===== config.mk =====
export PLATFORM = ihp-sg13g2
export DESIGN_NAME = rop_detector
export DESIGN_NICKNAME = d
export VERILOG_FILES = /design/src/rtl/rop_detector_pkg.sv /design/src/rtl/rop_shadow_stack.sv /design/src/rtl/rop_detector.sv
export SDC_FILE = /design/constraint.sdc
export NUM_CORES = 1
export LEC_CHECK = 0
export BUFFER_PORTS_ARGS = -buffer_cell sg13g2_buf_2
export CAP_MARGIN = 20
export CORE_UTILIZATION = 63
export CTS_CLUSTER_DIAMETER = 80
export DETAILED_ROUTE_END_ITERATION = 8
export GPL_ROUTABILITY_DRIVEN = 0
export PLACE_DENSITY_LB_ADDON = 0.08
export SYNTH_ARGS = -nofsm -noshare
export SYNTH_HDL_FRONTEND = slang
export SYNTH_HIERARCHICAL = 1
export SYNTH_SLANG_ARGS = --single-unit

===== constraint.sdc =====
create_clock -name iClk -period 5.4 [get_ports iClk]
set_input_delay 0.27 -clock iClk [delete_from_list [all_inputs] [get_ports iClk]]
set_output_delay 0.27 -clock iClk [all_outputs]
set_load 0.02 [all_outputs]

===== src/rtl/rop_detector_pkg.sv =====
// ---------------------------------------------------------------------------
// rop_pkg
//   Shared types and constants for the ROP shadow-stack monitor.
//   CALL_OFS / RET_OFS : low three offset bits that mark a trampoline
//                        CALL slot and a trampoline RET slot.
//   addr_t / slot_t    : branch-target address and stored slot index.
//   kind_e             : classification of one sampled branch target.
// ---------------------------------------------------------------------------
package rop_pkg;

   localparam int unsigned ADDR_BITS = 32;
   localparam int unsigned SLOT_BITS = 29;

   localparam logic [2:0] CALL_OFS = 3'd0;
   localparam logic [2:0] RET_OFS  = 3'd4;

   typedef logic [ADDR_BITS-1:0] addr_t;
   typedef logic [SLOT_BITS-1:0] slot_t;

   typedef enum logic [1:0] {
      K_DJMP,
      K_CALL,
      K_RET,
      K_BAD
   } kind_e;

endpackage


===== src/rtl/rop_shadow_stack.sv =====
// ---------------------------------------------------------------------------
// rop_shadow_stack
//   Synchronous LIFO holding trampoline slot indices.
//   iClk   : clock, rising edge
//   iRsn   : asynchronous active-low reset (empties the stack)
//   iPush  : push iData (ignored when full)
//   iPop   : discard the top entry (ignored when empty)
//   iData  : entry to push
//   oEmpty : no entries held
//   oFull  : DEPTH entries held
//   oTop   : most recently pushed entry (meaningless while empty)
// ---------------------------------------------------------------------------
module rop_shadow_stack #(
   parameter int unsigned DEPTH = 32,
   parameter int unsigned W     = 29
)(
   input  logic         iClk,
   input  logic         iRsn,
   input  logic         iPush,
   input  logic         iPop,
   input  logic [W-1:0] iData,
   output logic         oEmpty,
   output logic         oFull,
   output logic [W-1:0] oTop
);

   localparam int unsigned PW = $clog2(DEPTH + 1);
   localparam int unsigned AW = (DEPTH > 1) ? $clog2(DEPTH) : 1;

   logic [PW-1:0] r_sp;
   logic [W-1:0]  r_mem [DEPTH];
   logic [AW-1:0] w_top_idx;
   logic          w_do_push;
   logic          w_do_pop;

   always_comb begin
      oEmpty    = (r_sp == '0);
      oFull     = (r_sp == PW'(DEPTH));
      w_top_idx = AW'(r_sp - PW'(1));
      oTop      = r_mem[w_top_idx];
      w_do_push = iPush && !oFull && !iPop;
      w_do_pop  = iPop && !oEmpty;
   end

   always_ff @(posedge iClk or negedge iRsn) begin
      if (!iRsn) begin
         r_sp <= '0;
      end else if (w_do_push) begin
         r_sp <= r_sp + PW'(1);
      end else if (w_do_pop) begin
         r_sp <= r_sp - PW'(1);
      end
   end

   // Storage needs no reset: entries are only read below the pointer.
   always_ff @(posedge iClk) begin
      if (w_do_push) begin
         r_mem[r_sp[AW-1:0]] <= iData;
      end
   end

endmodule


===== src/rtl/rop_detector.sv =====
// ---------------------------------------------------------------------------
// rop_detector
//   Shadow-stack monitor for return-oriented-programming attacks. Pops
//   branch targets from a trace FIFO, classifies each as trampoline CALL,
//   trampoline RET, misaligned trampoline target or direct jump, and pulses
//   an alarm on unmatched returns, stack overflow or misaligned targets.
//   iClk              : clock, rising edge
//   iRsn              : asynchronous active-low reset
//   iTRAMPOLINE_START : first byte address of trampoline region
//   iTRAMPOLINE_END   : last valid address of trampoline region (inclusive)
//   iFifo_Data        : branch target, valid the cycle after oFifo_RdEn
//   iFifo_Empty       : FIFO holds no data
//   oFifo_RdEn        : FIFO pop request
//   oRopDetect        : one-cycle alarm pulse
// ---------------------------------------------------------------------------
module rop_detector
   import rop_pkg::*;
#(
   parameter int unsigned STACK_DEPTH = 32,
   parameter int unsigned SLOT_W      = rop_pkg::SLOT_BITS
)(
   input  logic        iClk,
   input  logic        iRsn,
   input  logic [31:0] iTRAMPOLINE_START,
   input  logic [31:0] iTRAMPOLINE_END,
   input  logic [31:0] iFifo_Data,
   input  logic        iFifo_Empty,
   output logic        oFifo_RdEn,
   output logic        oRopDetect
);

   logic              r_rd_vld;
   logic              r_alarm;

   addr_t             w_off;
   logic [SLOT_W-1:0] w_slot;
   kind_e             w_kind;
   logic              w_push;
   logic              w_pop;
   logic              w_alarm;
   logic              w_empty;
   logic              w_full;
   logic [SLOT_W-1:0] w_top;

   assign oFifo_RdEn = iRsn & ~iFifo_Empty;
   assign oRopDetect = r_alarm;

   // Classification of the address presented this cycle, against the
   // bounds presented in the same cycle.
   always_comb begin
      w_off  = iFifo_Data - iTRAMPOLINE_START;
      w_slot = w_off[3 +: SLOT_W];
      if ((iFifo_Data < iTRAMPOLINE_START) || (iFifo_Data > iTRAMPOLINE_END)) begin
         w_kind = K_DJMP;
      end else begin
         case (w_off[2:0])
            CALL_OFS: w_kind = K_CALL;
            RET_OFS:  w_kind = K_RET;
            default:  w_kind = K_BAD;
         endcase
      end
   end

   // Stack actions and alarm; only meaningful while the FIFO data is valid.
   // A mismatching RET still pops so later nesting stays balanced.
   always_comb begin
      w_push  = 1'b0;
      w_pop   = 1'b0;
      w_alarm = 1'b0;
      if (r_rd_vld) begin
         case (w_kind)
            K_CALL: begin
               if (w_full) w_alarm = 1'b1;
               else        w_push  = 1'b1;
            end
            K_RET: begin
               w_pop   = !w_empty;
               w_alarm = w_empty || (w_top != w_slot);
            end
            K_BAD:   w_alarm = 1'b1;
            default: ;
         endcase
      end
   end

   always_ff @(posedge iClk or negedge iRsn) begin
      if (!iRsn) begin
         r_rd_vld <= 1'b0;
         r_alarm  <= 1'b0;
      end else begin
         r_rd_vld <= oFifo_RdEn;
         r_alarm  <= w_alarm;
      end
   end

   rop_shadow_stack #(
      .DEPTH (STACK_DEPTH),
      .W     (SLOT_W)
   ) u_stack (
      .iClk   (iClk),
      .iRsn   (iRsn),
      .iPush  (w_push),
      .iPop   (w_pop),
      .iData  (w_slot),
      .oEmpty (w_empty),
      .oFull  (w_full),
      .oTop   (w_top)
   );

endmodule


==> results of run 1 <==
==> final timing paths <==
kind | from | to | slack (ps) | cells after the start
setup / recovery | u_stack/r_sp[0] | oRopDetect | 850 | 22
setup reg to reg | u_stack/r_sp[0] | oRopDetect | 850 | 22
max in group asynchronous | iRsn | u_stack/r_sp[1] | 5000 | 2
hold / removal | u_stack/r_mem[1][9] | u_stack/r_mem[1][9] | 310 | 1
hold reg to reg | u_stack/r_mem[1][9] | u_stack/r_mem[1][9] | 310 | 1
min in group asynchronous | iRsn | r_rd_vld | 360 | 2
==> report_power, final <==
group          switching (mW)  internal (mW)
sequential              0.108           9.79
combinational            2.75           2.61
clock                    2.24           4.83
==> cells in the mapped netlist (20+ instances only) <==
master / n / area [sq um]
xor2_1: 52 / 755
nand2_1: 293 / 2130
buf_4: 52 / 755
nor2b_1: 42 / 381
nor4_1: 26 / 283
a21oi_1: 74 / 671
nor3_1: 23 / 209
nor2_1: 72 / 523
mux2_1: 954 / 17300
inv_1: 51 / 278
nand2b_1: 49 / 445
buf_8: 62 / 1460
buf_1: 173 / 1260
mux4_1: 227 / 8650
dfrbpq_1: 936 / 45900
nor2_2: 23 / 250
and4_1: 31 / 450
xnor2_1: 48 / 697
buf_2: 94 / 853
a21o_1: 20 / 254
a221oi_1: 26 / 377
nand3_1: 146 / 1320
o21ai_1: 66 / 599
==> metal layers <==
layer / routed length, um / global-route usage / part of all wire
Metal2: 87500 / 0.310 / 0.49
Metal4: 4610 / 0.00229 / 0.026
Metal5: 49 / 0 / 0.00028
Metal3: 85500 / 0.239 / 0.48
==> sequential cells by signal, indices dropped and copies added (netlist names) <==
| signal | cells |
|---|---|
| u_stack/r_mem | 928 |
| u_stack/r_sp | 6 |
| oRopDetect | 1 |
| r_rd_vld | 1 |
==> critical path, delay by kind of cell, from the launching register on <==
kind	cells	cell delay, ps
simple gates	12	1940
buf+inv	5	1370
compound gates	3	360
mux	1	330
flops	1	260
xor+xnor	1	160
==> metrics by stage <==
stage               utilization  power [mW]  hold WS, ps  setup WS (ps)  instance area (sq um)
CTS                       0.738        22.3          226            983                 102000
detailed placement        0.678        15.3          309            642                  93500
global route              0.738        22.9          250            552                 102000
floorplan                     -        14.1          298           2270                  94200
global placement          0.678        15.2          308            646                  93500
finish                    0.738        22.3          312            847                 102000
==> cell type report <==
type	count	area [sq um]
Clock buffer	181	8140
Clock inverter	2	10.9
Fill cell	5450	36100
Inverter	52	285
Multi-Input combinational cell	2293	36700
Sequential cell	936	45900
Tie cell	928	6740
Timing Repair Buffer	505	3900
==> cell usage in the layout (no fill, tap or decap), types with 5 or more instances in the layout <==
| cell type | n |
|---|---|
| a221oi_1 | 26 |
| mux2_1 | 954 |
| and2_1 | 18 |
| nand3_1 | 146 |
| xnor2_1 | 48 |
| nor2b_1 | 42 |
| nor3_1 | 23 |
| buf_16 | 178 |
| nor4_1 | 26 |
| dfrbpq_1 | 936 |
| or2_1 | 16 |
| buf_2 | 113 |
| mux4_1 | 227 |
| nor2_1 | 72 |
| and4_1 | 31 |
| nand4_1 | 16 |
| nand2_1 | 293 |
| nand2b_1 | 49 |
| buf_1 | 389 |
| and3_1 | 7 |
| tiehi | 928 |
| inv_1 | 53 |
| nor2_2 | 23 |
| a22oi_1 | 14 |
| a21oi_1 | 74 |
| nor4_2 | 5 |
| or4_1 | 6 |
| o21ai_1 | 66 |
| xor2_1 | 52 |
| a21o_1 | 20 |
| or3_1 | 9 |
| nand3b_1 | 12 |
==> logic make-up after synthesis <==
family                    after synthesis  synth area share
xor gates and xnor gates              100            0.0166
muxes                                1181             0.297
buffers and inverters                 439            0.0558
and+or+nand+nor                       808            0.0825
other                                   1         0.0000830
AOI/OAI and AO/OA                     204            0.0241
DFF                                   936             0.524
==> flow_metrics.tcl, run 1 <==
set metrics [dict create \
    status "finished with violations" \
    violations "fanout limit" \
    critPathKind "reg -> reg" \
    setup_viol 0 \
    final_max_slew_viol_count 0 \
    max_freq_mhz 220 \
    die_w_um 408 \
    vias 31000 \
    fp-row-count 98 \
    grt_pass1_vias 32800 \
    core_area_sq_mm 0.138 \
    finClkSkew_ps 13.4 \
    dpl.hpwl_um 131000 \
    vdd_drop_max_v 0.00502 \
    drive_above_1_share 0.0698 \
    cp.required_ps 5690 \
    antenna_cells 0 \
    die_h_um 408 \
    io_pins 101 \
    finalSetupTns_ps 0 \
    slew_headroom 0.568 \
    synth_seq_cells 936 \
    grtUsageTotal 0.136 \
    hp-class "reg -> reg" \
    dr.pass1.iters 9 \
    place_inst 4712 \
    end_kind "flip-flop" \
    grt_setup_unrepaired "no" \
    drt_iter0_markers 1667 \
    hold_viol_final 0 \
    path_clk_slew_ps 20 \
    nets 4983 \
    powerDensity_mw_per_mm2 220 \
    drv_fanout 1 \
    cts.sinks 936 \
    fin_crit_sh 0.843 \
    post_cts_resize_count 0 \
    grt_start_max_net_pins 17 \
    max_stage_delay_ps 330 \
    tightest_slew_ps 1080 \
    maxCapViolCount 0 \
    cts_tree "done" \
    antenna_found_initial 0 \
    cp_max_fo 7 \
    cts_buffers 168 \
    syn_inst 3669 \
    fin_cells 4897 \
    nWellTaps 0 \
    drc_errors 0 \
    wl_per_cell_um 36.3 \
    crit_path_top_delay_cell "buf_1" \
    finalWirelength_um 178000 \
    cp.arrival_ps 4840 \
    power_leakage_nw 2970 \
    path_common_cell "buf_1" \
    root_buffer "buf_16" \
    ant_nets 0 \
    area_growth_syn_to_layout_pct 16.2 \
    layout_min_cycle_time_ps 4550 \
    initial_core_util 0.635 \
    yosys.cell_types.count 41 \
    startpoint_type "flip-flop" \
    synth_area_sq_mm 0.0875 \
    viasPerCell 6.32 \
    yosys_warnings 4 \
    die_area_sq_mm 0.166 \
    synthFlopType "dfrbpq_1" \
    cp_cell_sequence "buf_1 -> buf_1 -> buf_1 -> buf_1 -> buf_1 -> mux4_1 -> nand2_1 -> nand3_1 -> and4_1 -> xnor2_1 -> a21oi_1 -> a221oi_1 -> and3_1 -> nand4_1 -> a221oi_1 -> nand4_1 -> nor4_1 -> nand4_1 -> nor4_2 -> nand4_1 -> nor4_2 -> nor2_2" \
    ys_seq_area_frac 0.524 \
    clk_latency_ps 410 \
    grt_pass1_wl_um 260000 \
    cts_setup_buffers 0 \
    holdBufCountCts 2 \
    gr-total-overflow 0 \
    avgSynthCellArea_sq_um 23.8 \
    max-clock-path-buffers 4 \
    cts-htree-levels 5 \
    portBuffers 100 \
]
(Power assumes the default switching activity.)
==> run 2, diff against run 1 <==
- CORE_UTILIZATION: 63 -> 62
- clock period: 5.4 -> 4.52 ns (I/O delays scaled with it)
==> run 2 against run 1 <==
  * The flow still finishes with violations (fanout limit)
  * Maximum frequency up 7.7%
  * Total power grew 20%
  * Non-clock buffer count is 23 higher
  * Sequential share of layout area decreased by 0.19 points
  * Clock power grew 19%
  * Die area grew 1.5%
  * Final cell count increased by 0.41%
  * Setup slack lost 550 ps
  * Critical endpoint unchanged
  * Largest cell class unchanged
  * Largest power group unchanged
  * Highest routed layer unchanged
==> flow_metrics.tcl, run 2 (same netlist as run 1, synthesis figures left out) <==
set metrics [dict create \
    max-clock-path-buffers 4 \
    portBuffers 100 \
    finalWirelength_um 180000 \
    final_common_cell "mux2_1" \
    vdd_drop_max_v 0.00608 \
    maxCapViolCount 0 \
    drv_fanout 1 \
    grtUsageTotal 0.136 \
    finalSetupTns_ps 0 \
    startpoint_type "flip-flop" \
    dr.pass1.iters 5 \
    cp_max_fo 8 \
    vias 30800 \
    setup_viol 0 \
    fin_crit_sh 0.935 \
    placed_cell_area_sq_mm 0.0939 \
    status "finished with violations" \
    fin_util 0.727 \
    cts.sinks 936 \
    wl_per_cell_um 36.6 \
    antenna_found_initial 0 \
    path_clk_slew_ps 30 \
    end_kind "flip-flop" \
    final_cell_mix "954 x mux2_1, 936 x dfrbpq_1, 928 x tiehi" \
    hold_ws_ps 264 \
    cts_tree "done" \
    hp-class "in -> reg" \
    grt_pass1_wl_um 263000 \
    cp.arrival_ps 4510 \
    drt_iter0_markers 1479 \
    antenna_cells 0 \
    drive_above_1_share 0.0832 \
    gr-total-overflow 0 \
    io_pins 101 \
    cts-htree-levels 5 \
    drc_errors 0 \
    final_max_slew_viol_count 0 \
    stdcell_area_sq_mm 0.102 \
    slew_headroom 0.741 \
    nWellTaps 0 \
    initial_core_util 0.623 \
    layout_min_cycle_time_ps 4230 \
    powerDensity_mw_per_mm2 262 \
    nets 5005 \
    ant_nets 0 \
    power_leakage_nw 3110 \
    grt_setup_unrepaired "no" \
    die_w_um 411 \
    die_h_um 411 \
    largest_register_ffs 928 \
    critPathKind "reg -> reg" \
    fp-row-count 99 \
    grt_start_max_net_pins 17 \
    cts_buffers 167 \
    cp.required_ps 4800 \
    post-place-ws_ps 105 \
    clk_latency_ps 410 \
    viasPerCell 6.27 \
    dpl.hpwl_um 132000 \
    finClkSkew_ps 9.45 \
    area_growth_syn_to_layout_pct 16.7 \
    hold_viol_final 0 \
    layout_setup_ws_ps 293 \
    max_freq_mhz 237 \
    violations "fanout limit" \
    core_area_sq_mm 0.140 \
    tightest_slew_ps 650 \
    root_buffer "buf_16" \
    die_area_sq_mm 0.169 \
    grt_pass1_vias 33100 \
]
run 2: changes by cell type in the layout (fill, tap and decap cells not counted), sizes merged:
cell  previous run  this run
buf            684       704
run 2: per-layer routing:
layer | global-route usage | vias to the layer above | wire length [um]
Metal1 | - | 15700 | -
Metal2 | 0.301 | 14500 | 86600
Metal3 | 0.244 | 597 | 88900
Metal4 | 0.00217 | 11 | 4490
Metal5 | 0 | - | 109
run 2: power by group:
part           switching (mW)  internal [mW]
Combinational            3.28           3.18
Sequential              0.135           11.7
Clock                    2.69           5.73
Total                    6.11           20.6
run 2: cell type report:
type                       instances  area, sq um
clock buffer                     178         8070
tie                              928         6740
fill                            5665        38400
timing repair buffer             528         4390
sequential                       936        45900
multi-input combinational       2293        36700
inverter                          52          285
clock inverter                     2         12.7
run 2: stage by stage:
stage	instances	total power, mW
5_1_grt	4917	27.4
3_5_place_dp	4733	18.3
4_1_cts	4915	26.6
3_3_place_gp	4733	18.3
2_1_floorplan	4596	16.9
6_report	4917	26.7
run 2: final timing paths:
| kind | end | start | depth (start not counted) | slack [ps] |
|---|---|---|---|---|
| max | oRopDetect | u_stack/r_sp[1] | 20 | 290 |
| min | oRopDetect | iTRAMPOLINE_START[31] | 5 | 260 |
| max reg2reg | oRopDetect | u_stack/r_sp[1] | 20 | 290 |
| min reg2reg | u_stack/r_mem[15][17] | u_stack/r_mem[15][17] | 1 | 310 |
| max in group asynchronous | u_stack/r_sp[2] | iRsn | 2 | 4170 |
| min in group asynchronous | r_rd_vld | iRsn | 2 | 320 |
run 2: repair_timing:
action                                  CTS  global route
setup buffers                             0             2
endpoints found under the setup margin    0             1
hold endpoints to repair                  1             0
resized for setup                         0             3
hold buffers                              2             0
run 2: critical path: stages (launching register included):
cell	delay [ps]
dfrbpq_1	370
buf_2	250
buf_1	320
buf_1	400
mux4_1	330
nand2_1	50
nand3_1	110
and4_1	230
xnor2_1	180
mux2_1	180
mux2_1	100
mux2_1	100
and3_1	120
and4_1	150
nand4_1	100
nor4_1	230
nand4_1	280
nor4_2	130
nand4_1	200
nor4_2	210
nor2_2	50
==> run 3, diff against run 2 <==
- CORE_UTILIZATION: 62 -> 35
==> run 3 against run 2 <==
  * The run still ends with fanout limit unresolved
  * Via count fell by 1.9%
  * Maximum frequency is 0.38% higher
  * First-iteration DRC count decreased by 14%
  * Critical path depth decreased by 1
  * Clock-buffer cell count increased by 5
  * Core utilization fell by 31 points
  * Critical endpoint unchanged
==> flow_metrics.tcl, run 3 (same netlist as run 1, synthesis figures left out) <==
set metrics [dict create \
    drive_above_1_share 0.0957 \
    cts_buffers 173 \
    grt_setup_unrepaired "no" \
    path_clk_slew_ps 20 \
    cp_max_fo 8 \
    hold_viol_final 0 \
    vdd_drop_max_v 0.00484 \
    viasPerCell 6.08 \
    grt_pass1_vias 33200 \
    end_kind "flip-flop" \
    r2r_start "u_stack/r_sp[1]" \
    crit_path_top_delay_cell "o21ai_1" \
    max-clock-path-buffers 4 \
    portBuffers 100 \
    dpl.hpwl_um 152000 \
    cp_num_buf_inv 1 \
    critPathKind "reg -> reg" \
    powerDensity_mw_per_mm2 264 \
    place_inst 4770 \
    largest_register_ffs 928 \
    area_growth_syn_to_layout_pct 17.7 \
    tightest_slew_ps 799 \
    finalSetupTns_ps 0 \
    hold_path.startpoint "iTRAMPOLINE_START[31]" \
    finalWirelength_um 205000 \
    ant_nets 0 \
    antenna_found_initial 0 \
    violations "fanout limit" \
    hold_ws_ps 287 \
    die_h_um 535 \
    drv_fanout 1 \
    cp.arrival_ps 4520 \
    final_common_cell "mux2_1" \
    cp_cell_sequence "nor3_2 -> nand2_2 -> o21ai_1 -> buf_2 -> nand3_1 -> and4_1 -> xnor2_1 -> mux2_1 -> a221oi_1 -> and3_1 -> nand4_1 -> a221oi_1 -> nand4_1 -> nor4_2 -> nand4_1 -> nor4_2 -> nand4_1 -> nor4_2 -> nor2_2" \
    cts_tree "done" \
    fin_cells 4975 \
    die_area_sq_mm 0.286 \
    final_cell_mix "954 x mux2_1, 936 x dfrbpq_1, 928 x tiehi" \
    io_pins 101 \
    cts-htree-levels 5 \
    cp.required_ps 4830 \
    vias 30200 \
    max_stage_delay_ps 350 \
    nets 5049 \
    path_common_cell "nand4_1" \
    initial_core_util 0.354 \
    maxCapViolCount 0 \
    startpoint_type "flip-flop" \
    fin_crit_sh 0.932 \
    layout_min_cycle_time_ps 4210 \
    wl_per_cell_um 41.3 \
    root_buffer "buf_16" \
    dr.pass1.iters 5 \
    die_w_um 535 \
    power_leakage_nw 9660 \
    core_area_sq_mm 0.247 \
    clk_latency_ps 420 \
    nWellTaps 0 \
    finClkSkew_ps 14.2 \
    stdcell_area_sq_mm 0.103 \
    gr-total-overflow 0 \
    setup_viol 0 \
    cp_top_family "simple AND/OR/NAND/NOR gates" \
    fp-row-count 131 \
    grt_pass1_wl_um 289000 \
    final.fill_count 14500 \
    drc_errors 0 \
    status "finished with violations" \
    cp-startpoint "u_stack/r_sp[1]" \
    cts.sinks 936 \
    grt_start_max_net_pins 17 \
    placed_cell_area_sq_mm 0.0945 \
    drt_iter0_markers 1277 \
    antenna_cells 0 \
    hp-class "in -> reg" \
    grtUsageTotal 0.0916 \
    slew_headroom 0.682 \
    final_max_slew_viol_count 0 \
    max_freq_mhz 238 \
]
==> run 3: repair_timing <==
item | 4_1_cts | 5_1_grt
pin swaps | 0 | 1
setup buffers | 0 | 3
hold buffers | 2 | 0
resized for setup | 1 | 12
endpoints found under the hold margin | 1 | 0
endpoints found under the setup margin | 1 | 1
==> run 3: where the power goes <==
part	switching (mW)	internal, mW	total (mW)
Combinational	3.47	3.18	6.65
Sequential	0.130	11.7	11.8
Clock	2.84	5.87	8.72
Total	6.44	20.7	27.2
==> run 3: stage by stage <==
stage | total power, mW | utilization | worst slack (ps)
3_3_place_gp | 18.7 | 0.382 | 30.4
3_5_place_dp | 18.7 | 0.382 | 23.9
6_report | 27.2 | 0.416 | 310
4_1_cts | 27.4 | 0.416 | 46.3
5_1_grt | 28.2 | 0.416 | 71.1
2_1_floorplan | 16.9 | - | 1430
==> run 3: path summary, 6_finish.rpt <==
path	to	slack [ps]	cells past startpoint
max in group asynchronous	u_stack/r_sp[4]	4140	2
worst max register to register	oRopDetect	310	19
worst min register to register	u_stack/r_mem[19][11]	310	1
min in group asynchronous	r_rd_vld	340	2
worst max-delay path	oRopDetect	310	19
worst min-delay path	oRopDetect	290	5
==> run 3: worst reg2reg max path, stage by stage, from the launching register on <==
cell,delay [ps]
dfrbpq_1,320
nor3_2,280
nand2_2,200
o21ai_1,350
buf_2,350
nand3_1,130
and4_1,240
xnor2_1,130
mux2_1,240
a221oi_1,110
and3_1,140
nand4_1,160
a221oi_1,250
nand4_1,190
nor4_2,180
nand4_1,250
nor4_2,130
nand4_1,190
nor4_2,200
nor2_2,50
==> run 3: layer usage <==
| metal | part of all wire | routed length [um] | vias up | track usage |
|---|---|---|---|---|
| Metal4 | 0.0086 | 1760 | 0 | 0.0000430 |
| Metal3 | 0.50 | 103000 | 279 | 0.168 |
| Metal1 | - | - | 15800 | - |
| Metal5 | 0 | 0 | - | 0 |
| Metal2 | 0.49 | 101000 | 14200 | 0.200 |
==> run 3: layout make-up <==
class | count | area [sq um] | area share
Clock buffer | 183 | 8260 | 0.0802
Clock inverter | 17 | 112 | 0.00109
Inverter | 52 | 285 | 0.00277
Multi-Input combinational cell | 2293 | 36800 | 0.357
Sequential cell | 936 | 45900 | 0.445
Tie cell | 928 | 6740 | 0.0654
Timing Repair Buffer | 566 | 4990 | 0.0485
